**config.mk**
```make
export PLATFORM = asap7
export DESIGN_NAME = immediateencoder
export DESIGN_NICKNAME = d
export VERILOG_FILES = /design/src/rtl/immgen_pkg.sv /design/src/rtl/immediateencoder_pack.sv /design/src/rtl/immediateencoder.sv
export SDC_FILE = /design/constraint.sdc
export NUM_CORES = 1
export LEC_CHECK = 0
export CAP_MARGIN = 20
export CORE_ASPECT_RATIO = 1.2
export CORE_UTILIZATION = 70
export CORNER = TC
export CTS_BUF_LIST = BUFx4_ASAP7_75t_R
export DETAILED_ROUTE_END_ITERATION = 8
export DONT_BUFFER_PORTS = 1
export PLACE_DENSITY = 0.89
export SLEW_MARGIN = 25
export SYNTH_ARGS = -nofsm -noshare
export SYNTH_HDL_FRONTEND = slang
export SYNTH_SLANG_ARGS = --single-unit
```
**constraint.sdc**
```tcl
# times in ps, capacitances in fF
create_clock -name clk -period 705 [get_ports clk]
set_input_delay 70.5 -clock clk [delete_from_list [all_inputs] [get_ports clk]]
set_output_delay 70.5 -clock clk [all_outputs]
set_load 5 [all_outputs]
```
**src/rtl/immgen_pkg.sv**
```systemverilog
// Shared immediate-format codes and helpers for the immediate generator/encoder pair.
// Pure definitions; no state and no timing.
package immgen_pkg;

   localparam logic [2:0] IMM_I = 3'b000;
   localparam logic [2:0] IMM_S = 3'b001;
   localparam logic [2:0] IMM_U = 3'b010;
   localparam logic [2:0] IMM_B = 3'b101;
   localparam logic [2:0] IMM_J = 3'b110;

   typedef struct packed {
      logic [31:0] imm;
      logic [2:0]  imm_src;
      logic [24:0] rest;
   } enc_in_t;

   typedef struct packed {
      logic [24:0] word;
      logic        range_err;
      logic        illegal;
   } enc_out_t;

   // True when v is a sign-extended value of the given width (bits >= 1).
   function automatic logic fits_signed(input logic [31:0] v, input int unsigned bits);
      logic [31:0] s;
      s = $signed(v) >>> (bits - 1);
      return (s == '0) || (s == '1);
   endfunction

endpackage

```
**src/rtl/immediateencoder_pack.sv**
```systemverilog
// Combinational scatter of an immediate into instruction bits [31:7] plus range/format checks.
// Zero latency; no handshake.
module immediateencoder_pack
   import immgen_pkg::*;
(
   input  logic [31:0] imm,
   input  logic [2:0]  imm_src,
   input  logic [24:0] rest,
   output logic [24:0] word,
   output logic        range_err,
   output logic        illegal
);

   always_comb begin
      word      = rest;
      range_err = 1'b0;
      illegal   = 1'b0;
      case (imm_src)
         IMM_I: begin
            word[24:13] = imm[11:0];
            range_err   = !fits_signed(imm, 12);
         end
         IMM_S: begin
            word[24:18] = imm[11:5];
            word[4:0]   = imm[4:0];
            range_err   = !fits_signed(imm, 12);
         end
         IMM_U: begin
            word[24:5] = imm[31:12];
            range_err  = |imm[11:0];
         end
         IMM_B: begin
            word[24]    = imm[12];
            word[23:18] = imm[10:5];
            word[4:1]   = imm[4:1];
            word[0]     = imm[11];
            range_err   = !fits_signed(imm, 13) || imm[0];
         end
         IMM_J: begin
            word[24]    = imm[20];
            word[23:14] = imm[10:1];
            word[13]    = imm[11];
            word[12:5]  = imm[19:12];
            range_err   = !fits_signed(imm, 21) || imm[0];
         end
         default: illegal = 1'b1;
      endcase
   end

endmodule

```
**src/rtl/immediateencoder.sv**
```systemverilog
// Two-stage valid/ready immediate encoder: output 2 cycles after accept, 1 beat/cycle.
// Backpressure: stages hold under !out_ready; in_ready drops once both stages are full.
module immediateencoder
   import immgen_pkg::*;
#(
   parameter int ERR_CNT_W = 16
)
(
   input  logic                 clk,
   input  logic                 rst_n,
   input  logic                 in_valid,
   output logic                 in_ready,
   input  logic [31:0]          imm,
   input  logic [2:0]           ImmSrc,
   input  logic [24:0]          rest_31_7,
   output logic                 out_valid,
   input  logic                 out_ready,
   output logic [24:0]          instruction_31_7,
   output logic                 out_range_err,
   output logic                 out_illegal,
   output logic [ERR_CNT_W-1:0] err_count
);

   logic     s1_valid;
   enc_in_t  s1;
   logic     s2_valid;
   enc_out_t s2;
   enc_out_t packed_s1;
   logic     s2_adv;
   logic     deliver_err;

   immediateencoder_pack u_pack (
      .imm       (s1.imm),
      .imm_src   (s1.imm_src),
      .rest      (s1.rest),
      .word      (packed_s1.word),
      .range_err (packed_s1.range_err),
      .illegal   (packed_s1.illegal)
   );

   // Stage 2 frees up whenever it is empty or being popped, so a pop and push can coincide.
   assign s2_adv   = !s2_valid || out_ready;
   assign in_ready = !s1_valid || s2_adv;

   always_ff @(posedge clk or negedge rst_n) begin
      if (!rst_n) begin
         s1_valid <= 1'b0;
         s1       <= '0;
      end else if (in_ready) begin
         s1_valid <= in_valid;
         if (in_valid) begin
            s1.imm     <= imm;
            s1.imm_src <= ImmSrc;
            s1.rest    <= rest_31_7;
         end
      end
   end

   always_ff @(posedge clk or negedge rst_n) begin
      if (!rst_n) begin
         s2_valid <= 1'b0;
         s2       <= '0;
      end else if (s2_adv) begin
         s2_valid <= s1_valid;
         if (s1_valid) begin
            s2 <= packed_s1;
         end
      end
   end

   assign out_valid        = s2_valid;
   assign instruction_31_7 = s2.word;
   assign out_range_err    = s2.range_err;
   assign out_illegal      = s2.illegal;

   assign deliver_err = s2_valid && out_ready && (s2.range_err || s2.illegal);

   always_ff @(posedge clk or negedge rst_n) begin
      if (!rst_n) begin
         err_count <= '0;
      end else if (deliver_err && (err_count != '1)) begin
         err_count <= err_count + 1'b1;
      end
   end

endmodule

```
==> results of run 1 <==
[routing by layer]
| layer | up-vias | track usage | part of all wire |
|---|---|---|---|
| M1 | 1755 | - | - |
| M2 | 2615 | 0.247 | 0.29 |
| M3 | 410 | 0.230 | 0.50 |
| M4 | 78 | 0.0434 | 0.14 |
| M5 | 0 | 0.0498 | 0.064 |
| M6 | 0 | 0 | 0 |
| M7 | - | 0 | 0 |
[cell families (layout without fill, tap and decap cells)]
group           Yosys count  in the layout  share of synthesized area
simple gates            149            149                      0.182
compound gates          138            138                      0.191
flops                   105            105                      0.536
buf+inv                  91             93                     0.0642
xor+xnor                 12             12                     0.0263
other cells               1            105                   0.000589
[placed cells by master, fill, tap and decap left out, types with 6 or more instances in the layout]
cell         synthesis  layout
XNOR2x2             10      10
AND2x2              12      12
NAND2x1             22      22
TIEHIx1              1     105
AND4x1               7       7
AO21x1              83      83
OR3x1               22      22
INVx1               64      64
OA211x2             22      22
BUFx2               27      12
DFFASRHQNx1        105     105
AOI22x1              6       6
NOR2x1              66      66
BUFx4                0      11
OA21x2               8       8
OR4x1                7       7
[per-stage QoR]
stage | hold WS, ps | util | total power, mW
after detailed placement | 51.2 | 0.768 | 0.364
after global routing | 0.00787 | 0.791 | 0.463
after CTS | 3.53 | 0.784 | 0.448
after floorplan | 49.3 | - | 0.351
after global placement | 50.9 | 0.768 | 0.360
final | 4.11 | 0.791 | 0.449
[sequential cells by signal, summed over array words and instances (netlist names)]
register and flops:
s1_valid 1, s1 60, instruction_31_7 25, out_valid 1, out_range_err 1, err_count 16, out_illegal 1
[worst register-to-register path: stages (launching register included)]
cell,delay [ps]
DFFASRHQNx1,81
OR3x1,61
AND2x2,92
BUFx10,102
NOR2x1,40
AO21x1,20
[what timing repair did]
item,CTS,global route
hold buffers,3,10
setup buffers,0,0
hold endpoints to repair,107,10
[how the worst max path moves through the flow]
stage                                     endpoint                     start  slack [ps]
after floorplan           err_count[4]$_DFFE_PN0P_  err_count[1]$_DFFE_PN0P_         381
after global placement           s1[4]$_DFFE_PN0P_     out_valid$_DFFE_PN0P_         323
after detailed placement         s1[4]$_DFFE_PN0P_     out_valid$_DFFE_PN0P_         318
after CTS                       s1[11]$_DFFE_PN0P_     out_valid$_DFFE_PN0P_         313
after global routing            s1[25]$_DFFE_PN0P_     out_valid$_DFFE_PN0P_         290
final                           s1[22]$_DFFE_PN0P_     out_valid$_DFFE_PN0P_         293
[power by group through the flow]
stage                     clock network [mW]  registers [mW]  logic (mW)
after floorplan                            0           0.215       0.135
after global placement                     0           0.222       0.139
after detailed placement                   0           0.223       0.141
after CTS                             0.0842           0.218       0.145
after global routing                  0.0893           0.221       0.153
final                                 0.0838           0.219       0.146
[final cells by class]
| cell class | count | area [um^2] | area share |
|---|---|---|---|
| Clock buffer | 11 | 1.12 | 0.0137 |
| Clock inverter | 4 | 0.262 | 0.00321 |
| Inverter | 64 | 2.80 | 0.0342 |
| Multi-Input combinational cell | 299 | 29.6 | 0.362 |
| Sequential cell | 105 | 39.8 | 0.486 |
| Tap cell | 82 | 2.39 | 0.0292 |
| Tie cell | 105 | 4.59 | 0.0561 |
| Timing Repair Buffer | 14 | 1.25 | 0.0153 |
==> metrics.txt, run 1 <==
row count 41; Seq cells post-synth 105; CP Depth 5; leakage power 46.0 nW; synth warn 1; Total GRT Usage 0.115; antenna cell count 0; Pins Over Slew Limit 0; Max FO, Critical Path 74; detailed-routed wire length on M4 198 um; Routed WL 1430 um; Crit path buffers/inverters 1; root buf cell BUFx4; Vias 4858; critical path arrival 461 ps; routed length on M3 720 um; P per Cell Area 5480 nW/um^2; vias in the first global route 4478; Die Y 13.3 um; Req. time, crit path 754 ps; Worst VDD drop 0.00241 V; # DRC 0; share of cells above drive strength 1 0.154; total gr overflow 0; area grow syn2layout 10.3%; final instance area 81.9 um^2; fin cells 684; Die W 11.4 um; largest net degree at the start of global routing 106; clk slew on worst S/H paths 28 ps; FILL cells 498; worst skew pair latency 65 ps; Setup Skew 4.41 ps; die area 151 um^2; Switching Power 0.176 mW; Gate power share 0.326; Routed Antenna Nets 0; via-per-instance ratio 7.10; crit path max-delay cell type AND2x2; CTS Buffer Depth 2; R2R Setup Slk 293 ps; reg2reg end s1[22]$_DFFE_PN0P_; RSZ-0062 raised after global routing false; relative slew slack 0.310; # setup viols final 0; top cells by count, synth DFFASRHQNx1, AO21x1, NOR2x1; kind of critical path flop to flop; synthesized instance count 496; worst r2r src out_valid$_DFFE_PN0P_; Core Box Area 103 um^2; Hold Crit Class input pin to flop; cell area after synthesis 74.2 um^2; CTS tree built; register area share after synthesis 0.536; slew at the pin closest to its max-slew limit 221 ps; share of the synthesized area in the top cell type 0.536; hold path endpoint s1[40]$_DFFE_PN0P_; max-cap violations 0; first-pass detailed-route iteration total 4; WL M2 416 um; crit start category flop; clock share of power 0.187; port buffer count 0; fraction of registers with async set or reset after synthesis 1.00; dpl hpwl 1040 um; sequential share of power 0.487; HP Start imm[12]; Avg WL per Cell 2.09 um; first-iteration detailed-routing DRC count 220; Syn Area/Cell 0.150 um^2; crit end category flop; final net count 662; CP cell instances OR3x1 > AND2x2 > BUFx10 > NOR2x1 > AO21x1; dpl cells 656; Final period util 0.585; worst-case reg-to-reg path depth 5; Fmax 2420 MHz; RD Place Congestion 0.582; Sw Share 0.392; CP delay by family, top simple AND/OR/NAND/NOR gates; first-pass GRT wire length 2240 um; initial core utilization 0.718; setup TNS 0 ps; top post-synthesis cells by area DFFASRHQNx1, AO21x1, NOR2x1; hold depth 1; worst stage delay on the critical path 92 ps; count leader, synth DFFASRHQNx1; placed cell area 79.4 um^2; fin crit period 412 ps; Yosys top cell by area DFFASRHQNx1; Int Pwr 0.273 mW; Netlist cell types 29; main flop type after synthesis DFFASRHQNx1; CTS H-tree depth 3; final hold vios 0; total CTS buffers 9; PnR worst setup slack 293 ps; Sink Count 105; num ports 109; Place WS 318 ps; outcome finished clean
No activity file was read; power rests on OpenSTA's default activity.
==> run 2, diff against run 1 <==
Settings changed: CORE_UTILIZATION 70 to 59, PLACE_DENSITY 0.89 to 0.8.
Clock period 705 ps to 362 ps, I/O delays scaled along.
==> metrics.txt, run 2 (synthesized netlist as in run 1, its figures left out) <==
area occupied by multi-input gates 29.6 um^2; most frequent CP cell OR5x1; Vias 5718; fin cells 859; row count 45; initial core utilization 0.599; highest metal layer with signal wires M5; largest reg by FF count s1; Hold Crit Class input pin to asynchronous set/reset pin; root buf cell BUFx4; Avg WL per Cell 1.93 um; sequential cell area 39.8 um^2; Setup Skew 5.48 ps; PnR worst setup slack 19.5 ps; outcome finished clean; Fmax 2920 MHz; vias in the first global route 5098; hold_buf cts 130; CTS Buffer Depth 2; first-iteration detailed-routing DRC count 147; Req. time, crit path 412 ps; Final period util 0.946; total gr overflow 0; share of cells above drive strength 1 0.338; RD Place Congestion 0.553; CTS H-tree depth 3; worst-case reg-to-reg path depth 5; Core Box Area 124 um^2; Worst VDD drop 0.00593 V; via-per-instance ratio 6.66; worst stage delay on the critical path 73 ps; FILL cells 607; # setup viols final 0; CTS tree built; Power Total 0.943 mW; antenna cell count 0; Routed WL 1660 um; Post-CTS Setup Bufs 0; clk slew on worst S/H paths 31 ps; dpl cells 673; total CTS buffers 9; Max FO, Critical Path 10; max-cap violations 0; crit path max-delay cell type DFFASRHQNx1; setup TNS 0 ps; Sink Count 105; Place WS 21.4 ps; worst skew pair latency 67 ps; first-pass GRT wire length 2480 um; relative slew slack 0.332; crit end category flop; final instance area 94.4 um^2; most common cell after layout, fill and taps aside BUFx2; critical path arrival 392 ps; Total GRT Usage 0.111; # DRC 0; crit start category flop; first-pass detailed-route iteration total 4; fin crit period 343 ps; area grow syn2layout 27.2%; final net count 828; dpl hpwl 1060 um; placed cell area 80.4 um^2; final core occ 0.762; Pins Over Slew Limit 0; die area 175 um^2; port buffer count 0; kind of critical path flop to flop; P per Cell Area 9980 nW/um^2; leakage power 58.1 nW; routed length on M3 903 um; RSZ-0062 raised after global routing false; Fin Hold WS 1.38 ps; WL M2 516 um; slew at the pin closest to its max-slew limit 214 ps; Routed Antenna Nets 0; Die W 12.2 um; final hold vios 0; most frequent cells in the layout BUFx2, DFFASRHQNx1, TIEHIx1; largest net degree at the start of global routing 105; detailed-routed wire length on M4 165 um; num ports 109; Die Y 14.3 um; CP cell instances OR5x1 > OR5x1 > OAI21x1 > OR5x1 > XNOR2x1; Largest register FFs 60
run 2: area by class of cell:
| type | instances | share of cell area |
|---|---|---|
| Sequential cell | 105 | 0.421 |
| Multi-Input combinational cell | 299 | 0.314 |
| Timing Repair Buffer | 180 | 0.143 |
| Tie cell | 105 | 0.0486 |
| Inverter | 64 | 0.0296 |
| Tap cell | 90 | 0.0278 |
| Clock buffer | 11 | 0.0119 |
| Clock inverter | 5 | 0.00417 |
run 2: worst paths after layout:
| path | from | endpoint | slack, ps |
|---|---|---|---|
| max in group asynchronous | rst_n | s1[43]$_DFFE_PN0P_ | 283 |
| worst min-delay path | rst_n | err_count[6]$_DFFE_PN0P_ | 1 |
| min in group clk | imm[29] | s1[57]$_DFFE_PN0P_ | 4 |
| worst max-delay path | err_count[2]$_DFFE_PN0P_ | err_count[4]$_DFFE_PN0P_ | 19 |
| worst min register to register | instruction_31_7[0]$_DFFE_PN0P_ | instruction_31_7[0]$_DFFE_PN0P_ | 57 |
| worst max register to register | err_count[2]$_DFFE_PN0P_ | err_count[4]$_DFFE_PN0P_ | 19 |
run 2: critical path: cells and delay by family (launching register included):
family	cells	cell delay, ps
compound gates	1	53
flops	1	73
simple gates	3	176
xor+xnor	1	23
run 2: routing by layer:
| layer | vias to the layer above | track usage |
|---|---|---|
| M1 | 2086 | - |
| M2 | 3108 | 0.234 |
| M3 | 437 | 0.232 |
| M4 | 87 | 0.0350 |
| M5 | 0 | 0.0392 |
| M6 | 0 | 0 |
| M7 | - | 0 |
run 2: power breakdown:
part / internal, mW / switching, mW / leakage, nW
registers: 0.365 / 0.0552 / 18.2
logic: 0.150 / 0.200 / 38.1
clock network: 0.0609 / 0.112 / 1.75
total: 0.575 / 0.367 / 58.1
==> run 3, diff against run 2 <==
Settings changed: ABC_AREA from default to 1.
==> metrics.txt, run 3 <==
outcome finished, violations left; failing checks negative hold slack; area occupied by multi-input gates 35.0 um^2; Die Y 14.8 um; P per Cell Area 9710 nW/um^2; Setup Skew 4.37 ps; crit start category flop; CTS H-tree depth 3; Hold Crit Class input pin to asynchronous set/reset pin; port buffer count 0; detailed-routed wire length on M4 210 um; CP delay by family, top simple AND/OR/NAND/NOR gates; Total GRT Usage 0.114; initial core utilization 0.598; sequential cell area 39.8 um^2; Avg WL per Cell 1.95 um; clk slew on worst S/H paths 29 ps; RD Place Congestion 0.555; most frequent cells in the layout BUFx2, DFFASRHQNx1, TIEHIx1; synth warn 1; FILL cells 697; # setup viols final 0; vias in the first global route 5694; crit path max-delay cell type DFFASRHQNx1; share of cells above drive strength 1 0.313; WL M2 541 um; Netlist cell types 33; max-cap violations 0; setup TNS 0 ps; total CTS buffers 9; worst skew pair latency 67 ps; placed cell area 87.2 um^2; top cells by count, synth DFFASRHQNx1, INVx1, AO21x1, NAND2x1, OA21x2; area grow syn2layout 21.2%; Max FO, Critical Path 20; count leader, synth DFFASRHQNx1; register area share after synthesis 0.493; Routed WL 1720 um; CTS tree built; Fmax 3040 MHz; total gr overflow 0; fin crit period 329 ps; # DRC 0; final hold vios 3; Pins Over Slew Limit 0; final net count 844; Final period util 0.910; Sink Count 105; Largest register FFs 60; top post-synthesis cells by area DFFASRHQNx1, OA21x2, AO21x1; leakage power 63.0 nW; first-pass GRT wire length 2740 um; Vias 5871; main flop type after synthesis DFFASRHQNx1; Req. time, crit path 411 ps; critical path arrival 379 ps; relative slew slack 0.328; dpl hpwl 1200 um; highest metal layer with signal wires M5; synthesized instance count 552; share of the synthesized area in the top cell type 0.493; Seq cells post-synth 105; first-pass detailed-route iteration total 4; die area 188 um^2; slew at the pin closest to its max-slew limit 215 ps; final instance area 97.9 um^2; Fin Hold WS -0.717 ps; Syn Area/Cell 0.146 um^2; largest net degree at the start of global routing 106; first-iteration detailed-routing DRC count 182; crit end category flop; worst stage delay on the critical path 82 ps; cell area after synthesis 80.7 um^2; largest reg by FF count s1; CTS Buffer Depth 2; routed length on M3 896 um; fraction of registers with async set or reset after synthesis 1.00; Crit path buffers/inverters 1; most common cell after layout, fill and taps aside BUFx2; Routed Antenna Nets 0; row count 47; Core Box Area 135 um^2; Yosys top cell by area DFFASRHQNx1; RSZ-0062 raised after global routing false; CP cell instances NOR2x2 > NAND3x2 > NOR3x2 > NAND3x2 > NOR2x2 > AOI21x1 > BUFx6f > OAI21x1 > NAND2x2; root buf cell BUFx4; num ports 109; antenna cell count 0; kind of critical path flop to flop; Die W 12.7 um; via-per-instance ratio 6.69; Worst VDD drop 0.00642 V
==> run 3: cell count changes in the layout (fill, tap and decap cells not counted), moves of 7 or more <==
cell / change
OAI21x1: +31
INVx1: +14
BUFx2: -43
XNOR2x2: -10
AND3x1: +30
OA211x2: -20
NOR2x2: +7
NOR2x1: -45
XOR2x2: +7
OA21x2: +41
OR3x1: -15
NAND2x1: +34
AO21x1: -27
==> run 3: cell type report <==
class                      count  share of cell area
sequential                   105               0.407
multi-input combinational    336               0.358
timing repair buffer         141               0.110
tie                          105              0.0469
inverter                      82              0.0372
tap                           94              0.0280
clock buffer                  10              0.0104
clock inverter                 5             0.00328
==> run 3: routing by layer <==
metal  GRT usage  vias up
M5        0.0353        0
M4        0.0335       76
M1             -     2164
M3         0.246      463
M6             0        0
M7             0        -
M2         0.241     3168
==> run 3: cell families after synthesis <==
group / share of synthesized area
AOI/OAI and AO/OA: 0.222
and+or+nand+nor: 0.195
buffers and inverters: 0.0731
DFF: 0.493
xor gates and xnor gates: 0.0161
other: 0.000542
==> run 3: what timing repair did <==
item / in CTS / in global routing
hold endpoints to repair: 167 / 5
setup buffers: 0 / 0
hold buffers: 125 / 2
==> run 3: final timing paths <==
check / start / endpoint / slack, ps / cells past startpoint
max in group asynchronous: rst_n / instruction_31_7[24]$_DFFE_PN0P_ / 284 / 3
hold reg to reg: instruction_31_7[12]$_DFFE_PN0P_ / instruction_31_7[12]$_DFFE_PN0P_ / 56 / 1
min in group clk: rest_31_7[21] / s1[21]$_DFFE_PN0P_ / 4 / 3
hold / removal: rst_n / err_count[4]$_DFFE_PN0P_ / -0.7 / 3
setup reg to reg: err_count[0]$_DFFE_PN0P_ / err_count[10]$_DFFE_PN0P_ / 33 / 9
setup / recovery: err_count[0]$_DFFE_PN0P_ / err_count[10]$_DFFE_PN0P_ / 33 / 9
==> run 3: power breakdown <==
part / total (mW) / switching (mW) / internal, mW / leakage (nW)
Combinational: 0.359 / 0.222 / 0.137 / 42.9
Clock: 0.163 / 0.109 / 0.0544 / 1.50
Sequential: 0.428 / 0.0596 / 0.369 / 18.6
Total: 0.951 / 0.390 / 0.561 / 63.0
==> run 3: worst register-to-register path: stages, from the launching register on <==
cell and delay (ps):
DFFASRHQNx1 82, NOR2x2 28, NAND3x2 24, NOR3x2 25, NAND3x2 26, NOR2x2 17, AOI21x1 31, BUFx6f 40
OAI21x1 25, NAND2x2 15
==> run 3: metrics by stage <==
stage | total power [mW] | worst slack (ps) | utilization | hold WS, ps | std cells
2_1_floorplan | 0.722 | 64.9 | - | 15.0 | 656
3_3_place_gp | 0.747 | 43.2 | 0.646 | 17.0 | 736
3_5_place_dp | 0.752 | 35.5 | 0.646 | 17.1 | 736
4_1_cts | 0.951 | 32.9 | 0.724 | 0.183 | 876
5_1_grt | 0.981 | 20.1 | 0.725 | 0.0786 | 878
6_report | 0.951 | 32.6 | 0.725 | -0.717 | 878
